`src/rtl/sha1_pkg.sv`:
```
// Shared constants and types for the SHA-1 message controller and its pad unit.
package sha1_pkg;

  localparam int DATA_W     = 32;
  localparam int DIGEST_W   = 160;
  localparam int MAXWORDS   = 2**27;
  localparam int BLK_WORDS  = 16;
  localparam int LEN_HI_IDX = 14;
  localparam int LEN_LO_IDX = 15;

  localparam logic [DATA_W-1:0] H0 = 32'h6745_2301;
  localparam logic [DATA_W-1:0] H1 = 32'hEFCD_AB89;
  localparam logic [DATA_W-1:0] H2 = 32'h98BA_DCFE;
  localparam logic [DATA_W-1:0] H3 = 32'h1032_5476;
  localparam logic [DATA_W-1:0] H4 = 32'hC3D2_E1F0;

  localparam logic [DATA_W-1:0] K0 = 32'h5A82_7999;
  localparam logic [DATA_W-1:0] K1 = 32'h6ED9_EBA1;
  localparam logic [DATA_W-1:0] K2 = 32'h8F1B_BCDC;
  localparam logic [DATA_W-1:0] K3 = 32'hCA62_C1D6;

  localparam logic [DATA_W-1:0] PAD_MARKER = 32'h8000_0000;

  typedef enum logic [2:0] {
    IDLE,
    FILL,
    PAD,
    WAITC,
    BURST,
    RUN,
    DONE
  } state_t;

endpackage

```
`src/rtl/sha1_pad_unit.sv`:
```
// Combinational padding helpers: final-word masking with 0x80 insertion and
// selection of the word written on each PAD cycle.
module sha1_pad_unit
  import sha1_pkg::*;
(
  input  logic [DATA_W-1:0] iDat,
  input  logic [1:0]        iBytes,
  input  logic [63:0]       bitCnt,
  input  logic [3:0]        idx,
  input  logic              markerPending,
  input  logic              lenFits,
  output logic [DATA_W-1:0] lastWord,
  output logic [DATA_W-1:0] padWord
);

  // Bytes below the valid ones are don't-care from the host, so force them.
  always_comb begin
    lastWord = iDat;
    unique case (iBytes)
      2'd1:    lastWord = {iDat[31:24], 8'h80, 16'h0000};
      2'd2:    lastWord = {iDat[31:16], 8'h80, 8'h00};
      2'd3:    lastWord = {iDat[31:8], 8'h80};
      default: lastWord = iDat;
    endcase
  end

  always_comb begin
    padWord = '0;
    if (markerPending) begin
      padWord = PAD_MARKER;
    end else if (lenFits && idx == 4'(LEN_HI_IDX)) begin
      padWord = bitCnt[63:32];
    end else if (lenFits && idx == 4'(LEN_LO_IDX)) begin
      padWord = bitCnt[31:0];
    end
  end

endmodule

```
`src/rtl/sha1_msg_ctrl.sv`:
```
// Message-side controller for the SHA-1 core: buffers and pads 512-bit blocks,
// bursts them into the core and captures the final digest.
module sha1_msg_ctrl
  import sha1_pkg::*;
(
  input  logic                iClk,
  input  logic                reset_n,
  input  logic [DATA_W-1:0]   iDat,
  input  logic                iValid,
  input  logic                iLast,
  input  logic [1:0]          iBytes,
  output logic                oAccept,
  output logic [DATA_W-1:0]   oCoreDat,
  output logic                oCoreValid,
  output logic                oCoreInitial,
  output logic                oCoreRst,
  input  logic                iCoreReady,
  input  logic [DIGEST_W-1:0] iCoreDat,
  output logic [DIGEST_W-1:0] oDigest,
  output logic                oDigestValid
);

  state_t              state;
  state_t              nextState;
  logic [DATA_W-1:0]   msgBuf [BLK_WORDS];
  logic [3:0]          idx;
  logic [3:0]          burstIdx;
  logic [63:0]         bitCnt;
  logic                acceptEn;
  logic                markerPending;
  logic                lenFits;
  logic                padPending;
  logic                lastBlk;
  logic                firstBlk;
  logic                sawLow;
  logic                coreRst;
  logic [DIGEST_W-1:0] digest;
  logic                digestValid;
  logic                take;
  logic                coreBack;
  logic [63:0]         addBits;
  logic [DATA_W-1:0]   lastWord;
  logic [DATA_W-1:0]   padWord;

  sha1_pad_unit padUnit (
    .iDat          (iDat),
    .iBytes        (iBytes),
    .bitCnt        (bitCnt),
    .idx           (idx),
    .markerPending (markerPending),
    .lenFits       (lenFits),
    .lastWord      (lastWord),
    .padWord       (padWord)
  );

  assign take     = iValid && oAccept;
  assign coreBack = sawLow && iCoreReady;
  assign addBits  = (iLast && iBytes != 2'd0) ? 64'({iBytes, 3'b000}) : 64'd32;

  always_ff @(posedge iClk) begin
    if (!reset_n) state <= IDLE;
    else          state <= nextState;
  end

  always_comb begin
    nextState = state;
    unique case (state)
      IDLE, FILL: begin
        if (take) begin
          if (idx == 4'd15) nextState = WAITC;
          else if (iLast)   nextState = PAD;
          else              nextState = FILL;
        end
      end
      PAD:     if (idx == 4'd15) nextState = WAITC;
      WAITC:   if (iCoreReady) nextState = BURST;
      BURST:   if (burstIdx == 4'd15) nextState = RUN;
      RUN: begin
        if (coreBack) begin
          if (lastBlk)         nextState = DONE;
          else if (padPending) nextState = PAD;
          else                 nextState = FILL;
        end
      end
      DONE:    nextState = IDLE;
      default: nextState = IDLE;
    endcase
  end

  always_comb begin
    oAccept      = acceptEn && (state == IDLE || state == FILL);
    oCoreValid   = (state == BURST);
    oCoreDat     = (state == BURST) ? msgBuf[burstIdx] : '0;
    oCoreInitial = (state == BURST) && firstBlk && (burstIdx == 4'd0);
  end

  // Control registers: the only state cleared by reset_n besides the digest.
  always_ff @(posedge iClk) begin
    if (!reset_n) begin
      idx           <= '0;
      burstIdx      <= '0;
      bitCnt        <= '0;
      acceptEn      <= 1'b0;
      markerPending <= 1'b0;
      lenFits       <= 1'b0;
      padPending    <= 1'b0;
      lastBlk       <= 1'b0;
      firstBlk      <= 1'b0;
      sawLow        <= 1'b0;
      digest        <= '0;
      digestValid   <= 1'b0;
    end else begin
      acceptEn    <= 1'b1;
      digestValid <= 1'b0;
      unique case (state)
        IDLE, FILL: begin
          if (take) begin
            idx    <= idx + 4'd1;
            bitCnt <= bitCnt + addBits;
            if (state == IDLE) firstBlk <= 1'b1;
            if (iLast) begin
              padPending    <= 1'b1;
              markerPending <= (iBytes == 2'd0);
              if (iBytes != 2'd0) lenFits <= (idx <= 4'd13);
            end
          end
        end
        PAD: begin
          idx           <= idx + 4'd1;
          markerPending <= 1'b0;
          if (markerPending) lenFits <= (idx <= 4'd13);
          if (idx == 4'd15 && lenFits && !markerPending) begin
            lastBlk    <= 1'b1;
            padPending <= 1'b0;
          end
        end
        WAITC: begin
          burstIdx <= '0;
          sawLow   <= 1'b0;
        end
        BURST: begin
          burstIdx <= burstIdx + 4'd1;
          if (!iCoreReady)        sawLow   <= 1'b1;
          if (burstIdx == 4'd15)  firstBlk <= 1'b0;
        end
        RUN: begin
          if (!iCoreReady) sawLow <= 1'b1;
          if (coreBack) begin
            idx <= '0;
            if (lastBlk) begin
              digest      <= iCoreDat;
              digestValid <= 1'b1;
            end else if (padPending) begin
              lenFits <= 1'b1;
            end
          end
        end
        DONE: begin
          bitCnt     <= '0;
          lastBlk    <= 1'b0;
          padPending <= 1'b0;
        end
        default: ;
      endcase
    end
  end

  // Block buffer: data only, never reset.
  always_ff @(posedge iClk) begin
    if (take) begin
      msgBuf[idx] <= iLast ? lastWord : iDat;
    end else if (state == PAD) begin
      msgBuf[idx] <= padWord;
    end
  end

  always_ff @(posedge iClk) begin
    coreRst <= !reset_n;
  end

  assign oCoreRst     = coreRst;
  assign oDigest      = digest;
  assign oDigestValid = digestValid;

endmodule

```
`config.mk`:
```
export PLATFORM = asap7
export DESIGN_NAME = sha1_msg_ctrl
export DESIGN_NICKNAME = d
export VERILOG_FILES = /design/src/rtl/sha1_pkg.sv /design/src/rtl/sha1_pad_unit.sv /design/src/rtl/sha1_msg_ctrl.sv
export SDC_FILE = /design/constraint.sdc
export NUM_CORES = 1
export LEC_CHECK = 0
export BUFFER_PORTS_ARGS = -buffer_cell BUFx2_ASAP7_75t_R
export CORE_MARGIN = 1
export CORE_UTILIZATION = 35
export CORNER = BC
export CTS_BUF_LIST = BUFx4_ASAP7_75t_R
export CTS_CLUSTER_SIZE = 8
export DETAILED_ROUTE_END_ITERATION = 8
export PLACE_DENSITY_LB_ADDON = 0.08
export SETUP_SLACK_MARGIN = 15.0
export SKIP_CTS_REPAIR_TIMING = 1
export SYNTH_ARGS = -nofsm -noshare
export SYNTH_HDL_FRONTEND = slang
export SYNTH_SLANG_ARGS = --single-unit
```
`constraint.sdc`:
```
# times in ps, capacitances in fF
create_clock -name iClk -period 300 [get_ports iClk]
set_clock_uncertainty 20 [all_clocks]
set_input_delay 60 -clock iClk [delete_from_list [all_inputs] [get_ports iClk]]
set_output_delay 60 -clock iClk [all_outputs]
set_load 5 [all_outputs]
```
==> out/results.tsv <==
metric	value	unit
cp_max_fo	16	
cts_tree	done	
fp.dieW	40.7	microns
die_h	40.7	microns
fmax	2450	MHz
avgSynthCellArea	0.127	sq um
crit_type	flip-flop to output pin	
clk_pin_slew	14	ps
start_kind	flip-flop	
worstHoldStart	iDat[0]	
pwr-share-seq	38.8	%
synth_top_cells_by_area	DFFHQNx1, NAND2x1, OA21x2	
detailroute.via_count	45100	
holdPathEnd	msgBuf[4][0]$_DFFE_PP_	
comb_power_share	35.3	%
drt-total-wl	17700	microns
first_global_vias	34400	
final_layout_size_suffix_gt1_share	55.2	%
p_switching	3.78	mW
ys_types	35	
relSlewSlack	58.7	%
gp_congestion	0.561	
required	220	ps
setup_viol	61	
drt_iter0_markers	819	
power.density	18200	mW/mm^2
r2r_start	state[1]$_SDFFE_PN0P_	
yosysSeqAreaShare	42.1	%
post-route-drc-count	0	
hp-class	input pin to flip-flop	
clockRootBuffer	BUFx4	
synthCells	4129	
wire_per_inst	3.00	microns
syn_area	524	sq um
wl_m4	1510	microns
violations	setup timing	
wl_m2	7400	microns
via_per_inst	7.63	
holdPathStages	5	
synthTopCellsByCount	DFFHQNx1, NAND2x1, OA21x2	
status	finished, violations left	
ant_nets	0	
p_int	8.74	mW
clkSinkCount	757	
layoutNonFillerInstCount	5915	
fin_util	46.4	%
firstDrtPassIters	4	
io_pins	396	
core.rowCount	142	
yosysMostFrequentCell	DFFHQNx1	
wl_m3	8360	microns
synth_warnings	1	
dieArea	0.00166	sq mm
htree_levels	4	
setup_ws	-108	ps
finalInstanceArea	687	sq um
maxUsedRoutingLayer	M5	
cp.arrival	328	ps
cts_buffers	144	
gr-total-overflow	0	
drv_slew	0	
synth_top_area_cell	DFFHQNx1	
grt_first_pass_wirelength	21600	microns
post_dp_cell_area	563	sq um
insertion_delay	93	ps
worst_pin_slew	132	ps
power_frac_clock	25.9	%
synth_nets	4329	
drv_cap	0	
initial_core_util	35.4	%
place.port_buffers	395	
end_kind	output pin	
netSwitchingFraction	30.2	%
period_share	136	%
syn_to_final_growth	31.2	%
netlist.area_leader.share	42.1	%
hold_violations	0	
dpl.hpwl	10200	microns
synthFlopType	DFFHQNx1	
synth-seq-cells	757	
core_area	0.00148	sq mm
final_nets	5656	
reg2reg_to	msgBuf[10][10]$_DFFE_PP_	
reg2reg_slack	-7	ps
synthArstFlopShare	0	%
place_inst	4757	
track_usage	10.7	%
grt_max_degree	64	
period_needed	408	ps
rsz0062_at_grt	yes	
antenna_cells	0	
clk_path_buf_depth	3	
ff2ff_path_depth	13	
p_leak	549	nW
ir_drop	4990	uV
==> cell type report <==
class	instances	area, sq um
Clock buffer	212	21.6
Clock inverter	37	2.29
Timing Repair Buffer	1547	150
Sequential cell	757	221
Multi-Input combinational cell	2567	263
Inverter	439	19.3
Fill cell	7486	793
Tap cell	356	10.4
==> power by group through the flow <==
stage | clock network, mW | logic, mW | registers (mW)
finish | 3.25 | 4.42 | 4.85
global route | 3.42 | 4.57 | 4.87
CTS | 3.27 | 3.50 | 4.82
detailed placement | 0 | 3.49 | 4.95
global placement | 0 | 3.49 | 4.96
floorplan | 0 | 2.88 | 4.91
==> worst max-delay path, stage by stage, from the launching register on <==
cell and delay (ps):
DFFHQNx3 57, BUFx12f 21, BUFx4 33, OA211x2 23
OR3x1 20, OA211x2 27, OA21x2 21, BUFx6f 16
==> metal layers <==
layer	track usage, %	up-vias
M1	-	16600
M2	26.6	25500
M3	20.0	2535
M4	3.00	509
M5	3.01	0
M6	0.0149	0
M7	0	-
==> logic make-up (layout without fill, tap and decap cells) <==
family                     after synthesis  count (layout)  share of synthesized area [%]
buffers and inverters                  805            2235                           9.11
xor gates and xnor gates                31              31                          0.949
AOI/OAI and AO/OA                     1399            1399                           28.3
DFF                                    757             757                           42.1
and+or+nand+nor                       1136            1136                           19.4
adders and majority gates                1               1                         0.0390
==> sequential cells by signal, summed over array words and instances, names as in the netlist, named ones only <==
signal,cells
msgBuf,512
oDigest,160
bitCnt,61
burstIdx,4
idx,4
state,3
acceptEn,1
firstBlk,1
lastBlk,1
lenFits,1
markerPending,1
oCoreRst,1
oDigestValid,1
padPending,1
sawLow,1
==> worst max-delay path by stage <==
stage	slack, ps	startpoint	cells past startpoint	endpoint
after floorplan	11	flip-flop	8	oCoreDat[15]
after global placement	-9	flip-flop	7	oCoreDat[23]
after detailed placement	-9	flip-flop	7	oCoreDat[23]
after CTS	-117	flip-flop	7	oCoreDat[23]
after global routing	-125	flip-flop	9	oCoreDat[15]
final	-108	flip-flop	7	oCoreDat[23]
==> through the flow <==
stage | power [mW] | worst slack (ps) | hold WS, ps | TNS [ps]
2_1_floorplan | 7.79 | 11.4 | 16.6 | 0
3_3_place_gp | 8.44 | -9.08 | 20.4 | -89.3
3_5_place_dp | 8.44 | -9.19 | 20.8 | -108
4_1_cts | 11.6 | -117 | -47.3 | -3728
5_1_grt | 12.9 | -125 | 0.0962 | -4452
6_report | 12.5 | -108 | 9.97 | -3374
==> cell usage in the layout (no fill, tap or decap), types with 7 or more instances in the layout <==
master and n:
AND3x1 66, BUFx3 180, INVx2 32, NAND2x2 101, AND2x2 76, OR5x1 18
OR4x1 50, NAND2x1 596, OR2x2 18, OA211x2 430, BUFx12f 104, OAI21x1 83
AOI21x1 11, OA22x2 24, NAND3x2 7, BUFx2 1053, NOR2x1 17, BUFx4 221
XOR2x2 28, BUFx6f 179, AO21x1 268, BUFx4f 18, DFFHQNx1 753, INVx1 436
OA21x2 557, AO21x2 9, OAI22x1 9, OR3x1 161
(Power assumes the default switching activity.)
